$ cat config.mk
export PLATFORM = ihp-sg13g2
export DESIGN_NAME = uart_tx_param
export DESIGN_NICKNAME = d
export VERILOG_FILES = /design/src/rtl/uart_pkg.sv /design/src/rtl/uart_fifo.sv /design/src/rtl/uart_tx_param.sv
export SDC_FILE = /design/constraint.sdc
export NUM_CORES = 1
export LEC_CHECK = 0
export ABC_AREA = 1
export ABC_CLOCK_PERIOD_IN_PS = 2800
export BUFFER_PORTS_ARGS = -buffer_cell sg13g2_buf_2
export CORE_UTILIZATION = 50
export DETAILED_ROUTE_END_ITERATION = 16
export PLACE_DENSITY = 0.69
export RECOVER_POWER = 100
export SLEW_MARGIN = 10
export SYNTH_ARGS = -nofsm -noshare
export SYNTH_HDL_FRONTEND = slang
export SYNTH_HIERARCHICAL = 1
export SYNTH_SLANG_ARGS = --single-unit
$ cat constraint.sdc
create_clock -name clk -period 2.8 [get_ports clk]
set_input_delay 0.14 -clock clk [delete_from_list [all_inputs] [get_ports clk]]
set_output_delay 0.14 -clock clk [all_outputs]
set_load 0.05 [all_outputs]
$ cat src/rtl/uart_pkg.sv
// Shared UART types: FSM state encoding, parity mode codes and small
// elaboration-time helpers used to size counters.
package uart_pkg;

  typedef enum logic [2:0] {
    IDLE  = 3'd0,
    START = 3'd1,
    DATA  = 3'd2,
    PAR   = 3'd3,
    STOP  = 3'd4
  } uart_state_t;

  localparam int PAR_NONE = 0;
  localparam int PAR_EVEN = 1;
  localparam int PAR_ODD  = 2;

  // Integer clocks per line bit; never below one so the baud counter stays legal.
  function automatic int clks_per_bit(input int clk_freq, input int baud_rate);
    int q;
    q = clk_freq / baud_rate;
    return (q < 1) ? 1 : q;
  endfunction

  // Counter width able to hold 0..n-1, at least one bit.
  function automatic int cnt_width(input int n);
    return (n > 1) ? $clog2(n) : 1;
  endfunction

endpackage

$ cat src/rtl/uart_fifo.sv
// Synchronous TX word buffer: array storage with a registered read port,
// occupancy counter as the single source of full/empty.
module uart_fifo #(
  parameter int WIDTH = 8,
  parameter int DEPTH = 8
) (
  input  logic                   clk,
  input  logic                   rst_n,
  input  logic                   wr_en,
  input  logic [WIDTH-1:0]       wr_data,
  input  logic                   rd_en,
  output logic [WIDTH-1:0]       rd_data,
  output logic                   full,
  output logic                   empty,
  output logic [$clog2(DEPTH):0] count
);

  localparam int AW = $clog2(DEPTH);
  localparam int CW = AW + 1;

  logic [WIDTH-1:0] mem [DEPTH];
  logic [WIDTH-1:0] rd_data_reg;
  logic [AW-1:0]    wr_ptr_reg, wr_ptr_next;
  logic [AW-1:0]    rd_ptr_reg, rd_ptr_next;
  logic [CW-1:0]    count_reg, count_next;
  logic             full_int, empty_int;
  logic             do_wr, do_rd;

  assign full_int  = (count_reg == CW'(DEPTH));
  assign empty_int = (count_reg == '0);
  assign do_rd     = rd_en && !empty_int;
  // A write into a full buffer only lands if a word leaves in the same cycle.
  assign do_wr     = wr_en && (!full_int || do_rd);

  always_comb begin
    wr_ptr_next = wr_ptr_reg;
    rd_ptr_next = rd_ptr_reg;
    count_next  = count_reg;
    if (do_wr) wr_ptr_next = wr_ptr_reg + AW'(1);
    if (do_rd) rd_ptr_next = rd_ptr_reg + AW'(1);
    case ({do_wr, do_rd})
      2'b10:   count_next = count_reg + CW'(1);
      2'b01:   count_next = count_reg - CW'(1);
      default: count_next = count_reg;
    endcase
  end

  always_ff @(posedge clk or negedge rst_n) begin
    if (!rst_n) begin
      wr_ptr_reg <= '0;
      rd_ptr_reg <= '0;
      count_reg  <= '0;
    end else begin
      wr_ptr_reg <= wr_ptr_next;
      rd_ptr_reg <= rd_ptr_next;
      count_reg  <= count_next;
    end
  end

  // Read-before-write: a full-buffer push/pop on the same slot returns the old word.
  always_ff @(posedge clk) begin
    if (do_wr) mem[wr_ptr_reg] <= wr_data;
    if (do_rd) rd_data_reg <= mem[rd_ptr_reg];
  end

  assign rd_data = rd_data_reg;
  assign full    = full_int;
  assign empty   = empty_int;
  assign count   = count_reg;

endmodule

$ cat src/rtl/uart_tx_param.sv
// Buffered UART transmitter: FIFO front end, baud counter and a framing FSM
// with optional parity and one or two stop bits. Line outputs are registered.
module uart_tx_param
  import uart_pkg::*;
#(
  parameter int CLK_FREQ   = 50000000,
  parameter int BAUD_RATE  = 19200,
  parameter int DATA_BITS  = 8,
  parameter int PARITY     = 0,
  parameter int STOP_BITS  = 1,
  parameter int FIFO_DEPTH = 8
) (
  input  logic                        clk,
  input  logic                        rst_n,
  input  logic [DATA_BITS-1:0]        data_in,
  input  logic                        wr_en,
  output logic                        full,
  output logic                        empty,
  output logic [$clog2(FIFO_DEPTH):0] count,
  output logic                        u_tx,
  output logic                        busy,
  output logic                        u_tx_done
);

  localparam int CLKS_PER_BIT = clks_per_bit(CLK_FREQ, BAUD_RATE);
  localparam int BW = cnt_width(CLKS_PER_BIT);
  localparam int SW = 4;

  localparam logic [BW-1:0] BAUD_LAST = BW'(CLKS_PER_BIT - 1);
  localparam logic [SW-1:0] DATA_LAST = SW'(DATA_BITS - 1);
  localparam logic [SW-1:0] STOP_LAST = SW'(STOP_BITS - 1);

  uart_state_t          state_reg, state_next;
  logic [BW-1:0]        baud_cnt_reg, baud_cnt_next;
  logic [SW-1:0]        bit_cnt_reg, bit_cnt_next;
  logic [DATA_BITS-1:0] shift_reg, shift_next;
  logic                 par_reg, par_next;
  logic                 tx_reg, tx_next;
  logic                 busy_reg, busy_next;
  logic                 done_reg, done_next;

  logic                 fifo_rd_en;
  logic [DATA_BITS-1:0] fifo_rd_data;
  logic                 fifo_empty;
  logic                 baud_tick;

  uart_fifo #(
    .WIDTH (DATA_BITS),
    .DEPTH (FIFO_DEPTH)
  ) u_fifo (
    .clk     (clk),
    .rst_n   (rst_n),
    .wr_en   (wr_en),
    .wr_data (data_in),
    .rd_en   (fifo_rd_en),
    .rd_data (fifo_rd_data),
    .full    (full),
    .empty   (fifo_empty),
    .count   (count)
  );

  // Parity chain seeded with 1 for odd mode so the tail is the line bit directly.
  logic [DATA_BITS:0] par_chain;
  assign par_chain[0] = (PARITY == PAR_ODD);
  for (genvar gi = 0; gi < DATA_BITS; gi++) begin : g_par
    assign par_chain[gi+1] = par_chain[gi] ^ fifo_rd_data[gi];
  end

  assign baud_tick     = (baud_cnt_reg == BAUD_LAST);
  assign baud_cnt_next = (state_reg == IDLE || baud_tick) ? '0 : baud_cnt_reg + BW'(1);

  always_comb begin
    state_next   = state_reg;
    bit_cnt_next = bit_cnt_reg;
    shift_next   = shift_reg;
    par_next     = par_reg;
    fifo_rd_en   = 1'b0;
    case (state_reg)
      IDLE: begin
        if (!fifo_empty) begin
          fifo_rd_en = 1'b1;
          state_next = START;
        end
      end
      START: begin
        // Popped word arrives on the registered read port during the start bit.
        if (baud_tick) begin
          shift_next   = fifo_rd_data;
          par_next     = par_chain[DATA_BITS];
          bit_cnt_next = '0;
          state_next   = DATA;
        end
      end
      DATA: begin
        if (baud_tick) begin
          shift_next = shift_reg >> 1;
          if (bit_cnt_reg == DATA_LAST) begin
            bit_cnt_next = '0;
            state_next   = (PARITY != PAR_NONE) ? PAR : STOP;
          end else begin
            bit_cnt_next = bit_cnt_reg + SW'(1);
          end
        end
      end
      PAR: begin
        if (baud_tick) begin
          bit_cnt_next = '0;
          state_next   = STOP;
        end
      end
      STOP: begin
        if (baud_tick) begin
          if (bit_cnt_reg == STOP_LAST) begin
            bit_cnt_next = '0;
            if (!fifo_empty) begin
              fifo_rd_en = 1'b1;
              state_next = START;
            end else begin
              state_next = IDLE;
            end
          end else begin
            bit_cnt_next = bit_cnt_reg + SW'(1);
          end
        end
      end
      default: state_next = IDLE;
    endcase
  end

  // Outputs are decoded from next-state values so the registers line up with the FSM.
  always_comb begin
    tx_next = 1'b1;
    case (state_next)
      START:   tx_next = 1'b0;
      DATA:    tx_next = shift_next[0];
      PAR:     tx_next = par_next;
      default: tx_next = 1'b1;
    endcase
  end

  assign busy_next = (state_next != IDLE);
  assign done_next = (state_next == STOP) && (baud_cnt_next == BAUD_LAST)
                     && (bit_cnt_next == STOP_LAST);

  always_ff @(posedge clk or negedge rst_n) begin
    if (!rst_n) begin
      state_reg    <= IDLE;
      baud_cnt_reg <= '0;
      bit_cnt_reg  <= '0;
      shift_reg    <= '0;
      par_reg      <= 1'b0;
      tx_reg       <= 1'b1;
      busy_reg     <= 1'b0;
      done_reg     <= 1'b0;
    end else begin
      state_reg    <= state_next;
      baud_cnt_reg <= baud_cnt_next;
      bit_cnt_reg  <= bit_cnt_next;
      shift_reg    <= shift_next;
      par_reg      <= par_next;
      tx_reg       <= tx_next;
      busy_reg     <= busy_next;
      done_reg     <= done_next;
    end
  end

  assign u_tx      = tx_reg;
  assign busy      = busy_reg;
  assign u_tx_done = done_reg;
  assign empty     = fifo_empty;

endmodule

==> run_results.csv, run 1 <==
group,metric,value,unit
floorplan,die-area,31700,sq um
timing,drv_fanout,1,
run_status,failed_checks,"max-fanout violations",
routing,first_iter_violations,292,
placed_design,place_area,10900,sq um
timing,setup_ws,0.532,ns
hold_path,worstHoldEndpoint,"u_fifo/mem[5][7]",
logic_synthesis,ys_seq_elements,113,
logic_synthesis,synth_cell_types,35,
worst_setup_path,reg2reg_from,"baud_cnt_reg[0]",
logic_synthesis,synth_xor_xnor_area_share,2.27,%
worst_setup_path,r2r_cells,16,
logic_synthesis,synth_compound_area_share,13.1,%
placed_design,place_hpwl,13200,um
worst_setup_path,crit_path_start_kind,"register",
flow_run,drv_cap,0,
routing,vias,4756,
power_and_ir_drop,power.density,483,nW/um^2
worst_setup_path,reg2reg_to,"u_fifo/mem[1][7]",
layout,syn2layout_area_growth,22.5,%
routing,drtPass1Iterations,4,
logic_synthesis,synth-simple-area-share,22.8,%
routing,wl_metal2,9500,um
layout,post-route-util,62.8,%
clock_tree,worstSkewPairLatency,0.37,ns
layout,largest_register_ffs,64,
layout,fin_area,12500,sq um
floorplan,ios,20,
placed_design,dp_slack,0.819,ns
routing,viasPerCell,5.75,
logic_synthesis,synth_area,10200,sq um
timing,fin_skew,0.00885,ns
logic_synthesis,syn_area_per_cell,15.8,sq um
hold_path,hold_depth,3,
worst_setup_path,cp-end-kind,"register",
timing,slew_headroom,85.7,%
placed_design,port_buffers,19,
global_routing,grt-ovfl-total,0,
timing,fin_tns_setup,0,ns
floorplan,coreArea,19900,sq um
layout,antenna_cells,0,
global_routing,grt_max_degree,17,
worst_setup_path,slowest_stage,"nand4_1",
hold_path,worstHoldStart,"data_in[7]",
timing,setup_violations,0,
floorplan,dieWidth,178,um
clock_tree,htreeDepth,5,
worst_setup_path,crit_fanout,7,
layout,drive_above_1_share,11.7,%
routing,wl_metal3,7740,um
clock_tree,root_buffer,"buf_8",
logic_synthesis,ys_seq_area_share,54.1,%
worst_setup_path,critical-path-max-stage-delay,0.25,ns
timing,fmaxAchievable,0.441,GHz
power_and_ir_drop,total_power,6.05,mW
logic_synthesis,syn_inst,646,
worst_setup_path,crit_required,3.02,ns
power_and_ir_drop,vdd_drop_max,34.2,mV
layout,num-fill-cells,1028,
run_status,status,"finished, violations left",
worst_setup_path,path_class,"register to register",
global_routing,antenna_found_initial,0,
worst_setup_path,cp-startpoint,"baud_cnt_reg[0]",
logic_synthesis,synth_flop_cell,"dfrbpq_1",
floorplan,row_count,37,
logic_synthesis,synth.area.mux_share,0.195,%
worst_setup_path,worstPathArrival,2.49,ns
worst_setup_path,crit_chain,"nand2_1 > inv_1 > nand2_1 > nor2_1 > nand2_1 > nor2b_1 > o21ai_1 > inv_1 > inv_1 > nand2_1 > nand2_2 > inv_4 > nand4_1 > buf_1 > buf_1 > o21ai_1",
clock_tree,cts_made_buffers,49,
timing,fin_crit,2.27,ns
logic_synthesis,yosys_warnings,4,
timing,finalHoldViolCount,0,
logic_synthesis,synth_comb_area_leader,"simple AND/OR/NAND/NOR gates",
timing,tightest_slew,0.359,ns
worst_setup_path,rrSetupSlack,0.53,ns
worst_setup_path,critPathMostFrequentCell,"nand2_1",
layout,nets,825,
timing,drv_slew,0,
power_and_ir_drop,p_leak,543,nW
clock_tree,cts_sinks,113,
placed_design,gp_congestion,0.446,
timing,rsz0062_at_grt,"false",
routing,wl,18100,um
floorplan,tapCellCount,0,
global_routing,grt_pass1_wl,29700,um
layout,final-instance-count-excl-fill,827,
timing,whs,0.104,ns
clock_tree,cts_tree,"done",
global_routing,grt_pass1_vias,4804,
floorplan,start_util,51.3,%
routing,drc_errors,0,
hold_path,hp-class,"input pin to register",
clock_tree,cts.reportedPaths.clkPinSlew,0.02,ns
routing,wl_metal4,867,um
clock_tree,clk_path_buf_depth,3,
placed_design,dp_cells,754,
routing,ant_nets,0,
routing,wl_per_cell,21.9,um
global_routing,grt_use_total,8.17,%
floorplan,die_y,178,um
timing,period_share,81.0,%
==> critical path: cells and delay by family, from the launching register on <==
| kind | cells | cell delay (ns) |
|---|---|---|
| buffers and inverters | 6 | 0.65 |
| flip-flops | 1 | 0.20 |
| AO/OA/AOI/OAI | 2 | 0.20 |
| AND/OR/NAND/NOR | 8 | 1.07 |
==> area by class of cell <==
cell class | count | area [sq um] | area share (%)
Multi-Input combinational cell | 432 | 3850 | 30.8
Clock buffer | 49 | 1500 | 12.0
Sequential cell | 113 | 5540 | 44.2
Tie cell | 72 | 523 | 4.17
Timing Repair Buffer | 66 | 577 | 4.61
Clock inverter | 15 | 81.6 | 0.652
Inverter | 80 | 454 | 3.62
==> power by group <==
part           internal [mW]  switching (mW)  total [mW]
sequential              2.80           0.177        2.98
clock                   1.71           0.661        2.37
combinational          0.262           0.446       0.708
==> placed cells by master, fill, tap and decap left out, types with 2 or more instances in the layout <==
cell type / instances
nor2b_1: 8
inv_1: 89
nand2b_1: 5
nand2_2: 16
a22oi_1: 9
buf_16: 16
nand2_1: 119
buf_8: 33
o21ai_1: 87
buf_2: 9
inv_4: 2
and3_1: 2
dfrbpq_1: 113
xnor2_1: 14
nor2_1: 54
dlygate4sd3_1: 9
xor2_1: 2
a221oi_1: 2
buf_1: 48
a21oi_2: 2
nand4_1: 6
nor2_2: 8
inv_2: 4
nor3_2: 3
nand3_1: 33
tiehi: 72
nor3_1: 13
a21oi_1: 41
==> synth_stat cells, types with 2 or more instances <==
cell        n  area, sq um
dfrbpq_1  113         5540
nand2_1   111          806
o21ai_1    87          789
inv_1      71          386
nor2_1     48          348
a21oi_1    40          363
nand3_1    33          299
nand2_2    24          261
nor2_2     14          152
xnor2_1    14          203
nor3_1     11         99.8
a22oi_1     9         97.6
buf_8       8          189
nor2b_1     8         72.6
buf_2       6         54.4
nand4_1     6         65.3
buf_1       5         36.3
inv_2       5         36.3
nand2b_1    5         45.4
nor3_2      5         81.6
inv_4       4         43.5
a21oi_2     3         43.5
a221oi_1    2         29.0
and3_1      2         25.4
xor2_1      2         29.0
==> per-layer routing <==
layer,global-route usage [%],vias to the layer above,share of wire (%)
Metal5,0,-,0
Metal1,-,2471,-
Metal4,0.214,0,4.8
Metal3,12.5,133,43
Metal2,20.8,2152,52
==> worst max-delay path by stage <==
stage                  endpoint  slack, ns  cells past startpoint
2_1_floorplan  u_fifo/mem[5][6]       1.12                     15
3_3_place_gp   u_fifo/mem[5][6]       0.90                     18
3_5_place_dp   u_fifo/mem[5][1]       0.82                     18
4_1_cts        u_fifo/mem[1][7]       0.78                     16
5_1_grt        u_fifo/mem[1][7]       0.30                     16
6_report       u_fifo/mem[1][7]       0.53                     16
==> kinds of logic after synthesis <==
family | count (synthesis)
xor gates and xnor gates | 16
other | 1
DFF | 113
AOI/OAI and AO/OA | 142
and+or+nand+nor | 273
buffers and inverters | 100
muxes | 1
==> timing repair <==
item | 4_1_cts | 5_1_grt
setup buffers | 0 | 0
gates resized for setup | 0 | 0
endpoints found under the hold margin | 18 | 0
hold buffers | 9 | 0
No activity file was read; power rests on OpenSTA's default activity.
==> run 2, diff against run 1 <==
--- a/config.mk
+++ b/config.mk
@@ -6,11 +6,11 @@
 export NUM_CORES = 1
 export LEC_CHECK = 0
 export ABC_AREA = 1
-export ABC_CLOCK_PERIOD_IN_PS = 2800
+export ABC_CLOCK_PERIOD_IN_PS = 1800
 export BUFFER_PORTS_ARGS = -buffer_cell sg13g2_buf_2
 export CORE_UTILIZATION = 50
 export DETAILED_ROUTE_END_ITERATION = 16
-export PLACE_DENSITY = 0.69
+export PLACE_DENSITY = 0.72
 export RECOVER_POWER = 100
 export SLEW_MARGIN = 10
 export SYNTH_ARGS = -nofsm -noshare
==> constraint.sdc (replaced) <==
create_clock -name clk -period 1.8 [get_ports clk]
set_input_delay 0.09 -clock clk [delete_from_list [all_inputs] [get_ports clk]]
set_output_delay 0.09 -clock clk [all_outputs]
set_load 0.05 [all_outputs]
==> run_results.csv, run 2 (same netlist as run 1, synthesis figures left out) <==
group,metric,value,unit
timing,setup_violations,0,
routing,drc_errors,0,
placed_design,dp_cells,756,
routing,wl_per_cell,21.5,um
clock_tree,root_buffer,"buf_8",
routing,wl,18000,um
floorplan,ios,20,
timing,fin_crit,1.63,ns
floorplan,start_util,51.3,%
power_and_ir_drop,pwr-share-seq,48.8,%
layout,nets,835,
global_routing,grt_pass1_vias,4701,
routing,first_iter_violations,242,
timing,whs,0.0535,ns
timing,finalHoldViolCount,0,
global_routing,grt_max_degree,17,
worst_setup_path,reg2reg_from,"baud_cnt_reg[0]",
global_routing,grt_use_total,7.91,%
layout,syn2layout_area_growth,24.2,%
routing,drtPass1Iterations,4,
routing,ant_nets,0,
power_and_ir_drop,clockPowerShare,38.9,%
layout,num-fill-cells,993,
floorplan,coreArea,19900,sq um
global_routing,grt-ovfl-total,0,
timing,rsz0062_at_grt,"false",
worst_setup_path,crit_path_start_kind,"register",
timing,fin_skew,0.00532,ns
placed_design,port_buffers,19,
layout,fin_area,12700,sq um
timing,fmaxAchievable,0.613,GHz
clock_tree,clk_path_buf_depth,3,
global_routing,antenna_found_initial,0,
flow_run,drv_cap,0,
timing,fin_tns_setup,0,ns
placed_design,gp_congestion,0.455,
worst_setup_path,path_class,"register to register",
worst_setup_path,cp-end-kind,"register",
power_and_ir_drop,power.density,747,nW/um^2
layout,drive_above_1_share,14.1,%
layout,post-route-util,63.7,%
power_and_ir_drop,p_leak,543,nW
routing,viasPerCell,5.66,
floorplan,row_count,37,
floorplan,dieWidth,178,um
clock_tree,worstSkewPairLatency,0.36,ns
hold_path,hp-class,"input pin to register",
power_and_ir_drop,switching_power,2.03,mW
hold_path,worstHoldStart,"data_in[7]",
floorplan,tapCellCount,0,
floorplan,die-area,31700,sq um
clock_tree,cts_tree,"done",
timing,drv_fanout,1,
layout,layout_commonest_cell,"nand2_1",
routing,vias,4736,
timing,drv_slew,0,
global_routing,grt_pass1_wl,29000,um
layout,layout_common_cells,"nand2_1, dfrbpq_1, o21ai_1, inv_1, tiehi",
timing,tightest_slew,0.342,ns
placed_design,place_hpwl,12900,um
layout,largest_register_ffs,64,
run_status,failed_checks,"max-fanout violations",
run_status,status,"finished, violations left",
clock_tree,cts.reportedPaths.clkPinSlew,0.02,ns
power_and_ir_drop,vdd_drop_max,7.19,mV
worst_setup_path,worstPathArrival,1.87,ns
power_and_ir_drop,power.internal,7.45,mW
layout,antenna_cells,0,
worst_setup_path,cp-startpoint,"baud_cnt_reg[0]",
placed_design,dp_slack,0.0944,ns
clock_tree,cts_sinks,113,
timing,setup_ws,0.168,ns
worst_setup_path,crit_fanout,4,
layout,final-instance-count-excl-fill,837,
clock_tree,cts_made_buffers,49,
floorplan,die_y,178,um
clock_tree,htreeDepth,5,
timing,period_share,90.7,%
power_and_ir_drop,swShare,21.5,%
placed_design,place_area,10900,sq um
power_and_ir_drop,total_power,9.48,mW
worst_setup_path,crit_required,2.04,ns
power_and_ir_drop,p_comb_share,12.2,%
timing,slew_headroom,86.4,%
## run 2: changes by cell type in the layout (fill, tap and decap cells not counted), sizes merged
cell and delta:
buf +10
## run 2: per-layer routing
layer   GRT usage (%)  share of wire (%)  vias to the layer above  wire length, um
Metal4          0.186                3.6                        0              648
Metal3           12.5                 43                      120             7680
Metal1              -                  -                     2495                -
Metal2           19.7                 54                     2121             9650
Metal5              0                  0                        -                0
## run 2: timing repair
action	in CTS	in global routing
gates resized for setup	0	11
setup buffers	0	8
hold buffers	9	0
setup endpoints to repair	0	60
hold endpoints to repair	18	0
## run 2: worst max-delay path, stage by stage (launching register included)
cell and delay, ns:
dfrbpq_2 0.20, nand2_2 0.09, inv_4 0.05, nand2_2 0.05, nor2_2 0.10, nand2_2 0.08
nor2b_2 0.07, o21ai_1 0.07, inv_1 0.05, buf_1 0.11, nand3_1 0.10, buf_1 0.12
inv_1 0.08, nand4_1 0.11, nand2b_1 0.08, nor2b_1 0.10, nor2b_1 0.04, nor2_1 0.04
## run 2: power groups by stage
stage	clock, mW	combinational (mW)	sequential (mW)
final	3.69	1.16	4.63
after global routing	3.85	1.30	4.68
after CTS	3.70	1.15	4.64
after detailed placement	0	1.12	4.65
after global placement	0	1.08	4.63
after floorplan	0	0.827	4.64
## run 2: path summary, 6_finish.rpt
check / endpoint / slack (ns) / depth (start not counted)
max: u_fifo/count[3] / 0.17 / 17
min: u_fifo/mem[5][7] / 0.05 / 3
max reg2reg: u_fifo/count[3] / 0.17 / 17
min reg2reg: baud_cnt_reg[0] / 0.28 / 1
max in group asynchronous: baud_cnt_reg[3] / 0.95 / 4
min in group asynchronous: shift_reg[2] / 0.36 / 2
## run 2: final cells by class
class                   instances  area, sq um  share of cell area [%]
flip-flops and latches        113         5540                    43.6
inverters                      80          466                    3.67
tie cells                      72          523                    4.12
repair buffers                 76          686                    5.40
clock buffers                  49         1500                    11.8
clock inverters                15         81.6                   0.643
multi-input cells             432         3900                    30.7
==> run 3, diff against run 2 <==
--- a/config.mk
+++ b/config.mk
@@ -9,6 +9,7 @@
 export ABC_CLOCK_PERIOD_IN_PS = 1800
 export BUFFER_PORTS_ARGS = -buffer_cell sg13g2_buf_2
 export CORE_UTILIZATION = 50
+export CTS_BUF_LIST = sg13g2_buf_4 sg13g2_buf_8
 export DETAILED_ROUTE_END_ITERATION = 16
 export PLACE_DENSITY = 0.72
 export RECOVER_POWER = 100
==> run_results.csv, run 3 (same netlist as run 1, synthesis figures left out) <==
group,metric,value,unit
run_status,status,"finished, violations left",
run_status,failed_checks,"max-fanout violations",
floorplan,ios,20,
worst_setup_path,reg2reg_to,"u_fifo/mem[3][1]",
timing,fin_skew,0.0104,ns
clock_tree,cts_sinks,113,
layout,layout_commonest_cell,"nand2_1",
timing,rsz0062_at_grt,"false",
floorplan,die_y,178,um
worst_setup_path,worstPathArrival,1.80,ns
power_and_ir_drop,power.density,707,nW/um^2
routing,drc_errors,0,
layout,seqCellArea,5540,sq um
timing,finalHoldViolCount,0,
global_routing,antenna_found_initial,0,
floorplan,start_util,51.3,%
layout,num-fill-cells,1026,
worst_setup_path,cp-end-kind,"register",
hold_path,worstHoldStart,"wr_en",
timing,fin_tns_setup,0,ns
worst_setup_path,crit_path_start_kind,"register",
floorplan,row_count,37,
placed_design,dp_slack,0.0944,ns
layout,multiInputGateArea,3900,sq um
routing,viasPerCell,5.57,
placed_design,gp_congestion,0.455,
timing,drv_slew,0,
floorplan,coreArea,19900,sq um
hold_path,hold_depth,3,
worst_setup_path,crit_required,1.97,ns
routing,wl,17500,um
global_routing,grt-ovfl-total,0,
layout,largest_register_ffs,64,
layout,syn2layout_area_growth,20.5,%
timing,slew_headroom,86.2,%
global_routing,grt_pass1_vias,4681,
hold_path,hp-class,"input pin to register",
floorplan,tapCellCount,0,
floorplan,dieWidth,178,um
clock_tree,cts_tree,"done",
power_and_ir_drop,p_leak,554,nW
timing,setup_violations,0,
floorplan,die-area,31700,sq um
global_routing,grt_max_degree,17,
hold_path,worstHoldEndpoint,"u_fifo/wr_ptr_reg[0]",
power_and_ir_drop,total_power,8.72,mW
routing,first_iter_violations,263,
layout,nets,834,
worst_setup_path,r2r_cells,18,
global_routing,grt_use_total,7.80,%
timing,tightest_slew,0.346,ns
power_and_ir_drop,vdd_drop_max,8.28,mV
routing,ant_nets,0,
clock_tree,cts_made_buffers,49,
worst_setup_path,reg2reg_from,"baud_cnt_reg[0]",
clock_tree,root_buffer,"buf_8",
global_routing,grt_pass1_wl,28600,um
timing,fmaxAchievable,0.613,GHz
flow_run,drv_cap,0,
placed_design,port_buffers,19,
clock_tree,htreeDepth,5,
routing,wl_per_cell,20.9,um
timing,drv_fanout,1,
worst_setup_path,crit_fanout,5,
timing,period_share,90.6,%
timing,setup_ws,0.170,ns
routing,vias,4657,
timing,fin_crit,1.63,ns
layout,antenna_cells,0,
worst_setup_path,rrSetupSlack,0.17,ns
placed_design,place_hpwl,12900,um
layout,layout_common_cells,"nand2_1, dfrbpq_1, o21ai_1, inv_1, tiehi",
layout,drive_above_1_share,14.5,%
clock_tree,worstSkewPairLatency,0.30,ns
clock_tree,cts.reportedPaths.clkPinSlew,0.02,ns
clock_tree,clk_path_buf_depth,3,
worst_setup_path,path_class,"register to register",
routing,drtPass1Iterations,5,
-- run 3: cell count changes in the layout (fill, tap and decap cells not counted) --
cell,delta
nand2_1,+1
buf_16,-16
buf_1,-4
a21oi_2,-1
buf_8,+15
dlygate4sd3_1,-1
nor2_2,+2
nor2_1,-2
buf_4,+1
dfrbpq_1,+1
dfrbpq_2,-1
buf_2,+4
nand2_2,-1
a21oi_1,+1
-- run 3: worst max-delay path by stage --
stage	startpoint	end	slack [ns]
after floorplan	u_fifo/count[0]	u_fifo/mem[5][6]	0.12
after global placement	baud_cnt_reg[0]	u_fifo/rd_data[7]	0.16
after detailed placement	baud_cnt_reg[0]	u_fifo/rd_data[7]	0.09
after CTS	baud_cnt_reg[0]	u_fifo/mem[3][5]	0.08
after global routing	baud_cnt_reg[0]	u_fifo/mem[7][2]	0.004
final	baud_cnt_reg[0]	u_fifo/mem[3][1]	0.17
-- run 3: routing by layer --
layer | routed length [um] | vias to the layer above | GRT usage [%]
Metal5 | 21 | - | 0
Metal4 | 540 | 4 | 0
Metal3 | 7540 | 102 | 12.4
Metal2 | 9360 | 2060 | 19.5
Metal1 | - | 2491 | -
-- run 3: final cells by class --
class,count,area share [%]
Inverter,80,3.78
Clock inverter,15,0.662
Sequential cell,113,44.9
Tie cell,72,4.24
Timing Repair Buffer,75,5.42
Clock buffer,49,9.38
Multi-Input combinational cell,432,31.6
-- run 3: what timing repair did --
item / 4_1_cts / 5_1_grt
endpoints found under the setup margin: 0 / 59
hold endpoints to repair: 13 / 3
hold buffers: 7 / 1
setup buffers: 0 / 8
gates resized for setup: 0 / 14
-- run 3: where the power goes --
part | switching, mW | internal, mW | total (mW)
sequential | 0.272 | 4.36 | 4.63
clock | 0.932 | 2.01 | 2.94
combinational | 0.715 | 0.434 | 1.15
-- run 3: stage by stage --
step                      instances  util (%)  area (sq um)  hold WS, ns
after floorplan                 717         -         10700        0.183
final                           836      61.8         12300       0.0334
after detailed placement        756      54.8         10900        0.276
after CTS                       827      61.6         12300      0.00161
after global routing            836      61.8         12300       0.0325
after global placement          756      54.8         10900        0.275
-- run 3: critical path: stages, from the launching register on --
cell	delay [ns]
dfrbpq_1	0.21
nand2_2	0.10
inv_4	0.05
nand2_2	0.04
nor2_2	0.09
nand2_2	0.07
nor2b_2	0.07
o21ai_1	0.07
inv_1	0.05
inv_1	0.04
nand2_1	0.04
nand2_2	0.08
inv_4	0.04
nand2_2	0.08
nor2_2	0.12
nand2_2	0.08
buf_4	0.10
buf_1	0.08
o21ai_1	0.08
